### src/rtl/serial_addsub.sv
// serial_addsub: bit-serial two's-complement adder/subtractor, one full-adder cell reused LSB first over WIDTH cycles
module serial_addsub #(
  parameter int WIDTH = 8
) (
  input  logic             clk,
  input  logic             rst,
  input  logic             start,
  input  logic             sub,
  input  logic [WIDTH-1:0] a,
  input  logic [WIDTH-1:0] b,
  output logic             busy,
  output logic             done,
  output logic [WIDTH-1:0] result,
  output logic             c_out,
  output logic             overflow
);
  localparam int CW = $clog2(WIDTH);
  typedef enum logic [1:0] {IDLE, RUN, DONE} state_t;
  state_t           state;
  logic [WIDTH-1:0] opa, opb, nxt;
  logic [WIDTH-2:0] sh;
  logic [CW-1:0]    cnt;
  logic             carry, s, cy;
  always_comb begin
    s   = opa[0] ^ opb[0] ^ carry;
    cy  = (opa[0] & opb[0]) | (opa[0] & carry) | (opb[0] & carry);
    nxt = {s, sh};
  end
  // DONE lasts one cycle; a start seen on its exit edge is taken so back-to-back ops run every WIDTH+1 cycles
  always_ff @(posedge clk or posedge rst) begin
    if (rst) begin
      state    <= IDLE;
      opa      <= '0;
      opb      <= '0;
      sh       <= '0;
      cnt      <= '0;
      carry    <= 1'b0;
      busy     <= 1'b0;
      done     <= 1'b0;
      result   <= '0;
      c_out    <= 1'b0;
      overflow <= 1'b0;
    end else if (state == RUN) begin
      sh    <= nxt[WIDTH-1:1];
      opa   <= opa >> 1;
      opb   <= opb >> 1;
      carry <= cy;
      cnt   <= cnt + 1'b1;
      if (cnt == CW'(WIDTH - 1)) begin
        result   <= nxt;
        c_out    <= cy;
        overflow <= carry ^ cy;
        busy     <= 1'b0;
        done     <= 1'b1;
        state    <= DONE;
      end
    end else begin
      done <= 1'b0;
      if (start) begin
        opa   <= a;
        opb   <= sub ? ~b : b;
        carry <= sub;
        cnt   <= '0;
        busy  <= 1'b1;
        state <= RUN;
      end else begin
        state <= IDLE;
      end
    end
  end
endmodule

### config.mk
export PLATFORM = asap7
export DESIGN_NAME = serial_addsub
export DESIGN_NICKNAME = d
export VERILOG_FILES = /design/src/rtl/serial_addsub.sv
export SDC_FILE = /design/constraint.sdc
export NUM_CORES = 1
export LEC_CHECK = 0
export BUFFER_PORTS_ARGS = -buffer_cell BUFx3_ASAP7_75t_R
export CAP_MARGIN = 10
export CORE_MARGIN = 2.5
export CORE_UTILIZATION = 45
export CORNER = BC
export DETAILED_ROUTE_END_ITERATION = 12
export PLACE_DENSITY = 0.73
export SYNTH_ARGS = -nofsm -noshare
export SYNTH_HDL_FRONTEND = slang
export SYNTH_SLANG_ARGS = --single-unit
### constraint.sdc
# times in ps, capacitances in fF
create_clock -name clk -period 205 [get_ports clk]
set_clock_uncertainty 5 [all_clocks]
set_input_delay 10.25 -clock clk [delete_from_list [all_inputs] [get_ports clk]]
set_output_delay 10.25 -clock clk [all_outputs]
set_load 1 [all_outputs]
# Word level (Yosys, flattened, before mapping)
# Index checks and enable logic that the tools add are counted.
# totals
word_cells	44
reg_bits	41
# op_classes
n_reduce_logical	3
n_eq_ne	3
n_bitwise	9
mux	17
addsub	1
# ops
operator	count
$mux W8	5
$mux W1	8
$not A8 Y8	1
$mux W3	2
$mux W2	2
$reduce_and A2 Y1	2
$add A3 B1 Y3 const B	1
$and A1 B1 Y1	3
$eq A3 B3 Y1 const B	1
$xor A1 B1 Y1	3
$eq A2 B1 Y1 const B	1
$ne A2 B1 Y1 const B	1
$or A1 B1 Y1	2
$reduce_bool A2 Y1	1

# Logic depth before layout (Yosys ltp)
# logic_depth
ltp_word	4
mapped_depth	5

# Least setup slack after synthesis
# OpenSTA, ideal clock, no wires.
# synth_timing
path_kind	reg-to-reg
startpoint	register state[0]
endpoint	register carry
slack_ps	49.6
period_less_slack_ps	155.4
arrival_ps	135.7
path_stages_with_launch	5
setup_ps	14.7
path_cell_list	DFFASRHQNx1 INVx1 NAND2x1 BUFx2 OA21x2
# synth_between
elab_chain_len	2
word_cells_on_any_way	3
classes_between	eq/ne (1); mux (1); reduce/logical (1)
# synth_lines
item	line_no	rtl
start: declaration	19	state_t state;
start signal: assignment	32	state <= IDLE;
start signal: assignment	55	state <= DONE;
start signal: assignment	65	state <= RUN;
$eq A2 B1 Y1 *	43	end else if (state == RUN) begin
$mux W1 / $reduce_bool A2 Y1 (equally long branches)	--	
end signal: assignment	47	carry <= cy;
end signal: assignment	62	carry <= sub;
end: declaration	23	logic carry, s, cy;
# Mark *: on every way between the ends. The rest lies on a longest branch, timed or not.
# A chain may end at the register's enable or synchronous reset.

# Worst setup path after layout
# layout_timing
startpoint	register state[0]
endpoint	register opa[1]
# layout_between
elab_chain_len	2
word_cells_on_any_way	3
classes_between	eq/ne (1); mux (1); reduce/logical (1)
# layout_lines
item	line_no	rtl
$eq A2 B1 Y1 *	43	
$mux W8 / $reduce_bool A2 Y1 (equally long branches)	--	
end signal: assignment	45	opa <= opa >> 1;
end: declaration	20	logic [WIDTH-1:0] opa, opb, nxt;
# Marks and branches as above.

==> metrics.yaml <==
clocking:
  cts_setup_buffers: 0
  cts_tree: "done"
  clkLatencyLatePin_ps: 38
  root_buffer: "BUFx2"
  cts_hold_buffers: 24
  cts.clk_slew.worst_paths_ps: 26
  cts_max_path_buffers: 2
  cts_htree_levels: 2
  cts_resized: 0
  cts.sinks: 40
  numCtsBuffers: 5
timing:
  setup_violations: 0
  fmax_mhz: 6059
  worstMarginPinSlew_ps: 102.7
  hold_violations: 0
  period_needed_ps: 165.0
  tns_ps: 0
  slew_viol_final: 0
  slew_headroom: 0.6790
  finalCritPeriodShare: 0.8050
  rsz0062_at_grt: "false"
pwr:
  p_leak_nw: 18.18
  finalPower_mw: 1.548
  cellPowerDensity_mw_per_mm2: 39950
  peakVddDrop_v: 0.008854
synthesis:
  synth_top_area_share: 0.4955
  ys_ff_latch: 40
  yosysUniqueCellTypes: 28
  ys_warn_count: 1
  synth_cells: 195
  synth_ff_type: "DFFASRHQNx1"
  ys_seq_area_frac: 0.4955
  yosys.area.top_type: "DFFASRHQNx1"
  syn_avg_cell_area_um2: 0.1569
  ys_top_cells_by_area: "DFFASRHQNx1 50%, AOI21x1 6.5%, XNOR2x2 4.2%, INVx1 3.9%, AO221x1 3.8%"
  synth-async-reset-ratio: 1.000
  syn_area_um2: 30.60
detailed_routing:
  drc: 0
  drt-total-wl_um: 546
  drt_iter0_drc: 70
  vias: 2032
  wl_per_cell_um: 1.573
  drtPass1Iterations: 3
  postRouteAntennaNets: 0
  vias_per_cell: 5.856
critical_path:
  critPathLaunchType: "flop"
  worstSetupPathType: "reg -> reg"
  crit_required_ps: 226
  reg2reg_depth: 4
  reg2reg_slack_ps: 40
  cp-end-kind: "flop"
  crit_arrival_ps: 186
  worst-path-max-fanout: 35
final_layout:
  num_antenna_cells: 0
  stdcell_count: 347
  fin_nets: 310
  layout-drive-gt1-share: 0.3564
  final_cell_mix: "40 x DFFASRHQNx1, 40 x TIEHIx1, 36 x BUFx3"
  areaGrowthSynthToFinish_pct: 26.59
place:
  place_hpwl_um: 393.9
  routabilityCongestion: 0.5168
  io_buffers: 31
  placed_cells: 313
global_route:
  grt_pass1_vias: 1937
  grt_first_pass_wirelength_um: 917
  grt_usage: 0.03850
  grt_overflow: 0
  grt_max_degree: 36
run:
  maxCapViolCount: 0
floorplanning:
  start_util: 0.4762
  rows: 29
  die_x_um: 13.25
  die_h_um: 13.25
  dieArea_um2: 175.5
  boundaryPins: 32
  core_um2: 64.27
hold_path:
  hold_path_class: "in -> reg"
  holdPathStages: 4
outcome:
  status: "completed"
[power breakdown]
part,switching (mW),internal [mW]
sequential,0.129,0.503
clock,0.0900,0.0768
combinational,0.359,0.390
total,0.578,0.970
[path summary, 6_finish.rpt]
check                          from        end
setup / recovery           state[0]     opa[1]
hold / removal                 a[2]     opa[2]
setup reg to reg           state[0]     opa[1]
hold reg to reg              opb[5]     opb[4]
max in group asynchronous       rst     opa[6]
min in group asynchronous       rst  result[6]
[through the flow]
stage	util	hold slack (ps)	instance area [um^2]	setup slack, ps
2_1_floorplan	-	15.34	32.31	49.62
3_3_place_gp	0.5610	26.07	36.06	47.13
3_5_place_dp	0.5610	26.14	36.06	44.90
4_1_cts	0.5994	0.001769	38.52	41.81
5_1_grt	0.6028	0.03354	38.74	34.47
6_report	0.6028	1.362	38.74	39.97
[cells in the mapped netlist (3+ instances only)]
master	instances
AND2x2	7
AND3x1	8
AND4x1	11
AO221x1	8
AO22x1	8
AOI21x1	17
BUFx2	15
DFFASRHQNx1	40
INVx1	27
NAND2x1	3
NOR2x1	10
OA21x2	9
OAI22x1	7
XNOR2x2	8
[layer usage]
| metal | wire length, um | vias up | global-route usage |
|---|---|---|---|
| M1 | - | 808 | - |
| M2 | 217 | 1128 | 0.08540 |
| M3 | 258 | 76 | 0.07043 |
| M4 | 47 | 20 | 0.01739 |
| M5 | 23 | 0 | 0.01544 |
| M6 | 0 | 0 | 0 |
| M7 | 0 | - | 0 |
[area by class of cell]
cell class	count	area [um^2]
clock buffer	7	0.7144
fill	341	25.53
inverter	29	1.312
multi-input combinational	108	12.70
sequential	40	15.16
tap	58	1.691
tie	40	1.750
timing repair buffer	65	5.409
[kinds of logic (layout without fill, tap and decap cells)]
| kind of cell | count (synthesis) | after routing | synth area share |
|---|---|---|---|
| AO/OA/AOI/OAI | 56 | 56 | 0.2325 |
| buffers and inverters | 46 | 101 | 0.08814 |
| AND/OR/NAND/NOR | 42 | 42 | 0.1286 |
| flip-flops | 40 | 40 | 0.4955 |
| XOR/XNOR | 9 | 9 | 0.04717 |
| adder cells (fa/ha/maj) | 1 | 1 | 0.006670 |
| other | 1 | 40 | 0.001429 |
[flip-flops by register name, indices dropped and copies added (netlist names)]
register	flops
cnt	3
done	1
carry	1
opa	8
state	1
busy	1
sh	7
opb	8
overflow	1
c_out	1
result	8
[worst max-delay path: stages, from the launching register on]
cell and delay (ps):
DFFASRHQNx1 49, INVx1 14, BUFx3 35, AO221x1 28, OA21x2 16
Power figures use the tool's default switching activity.
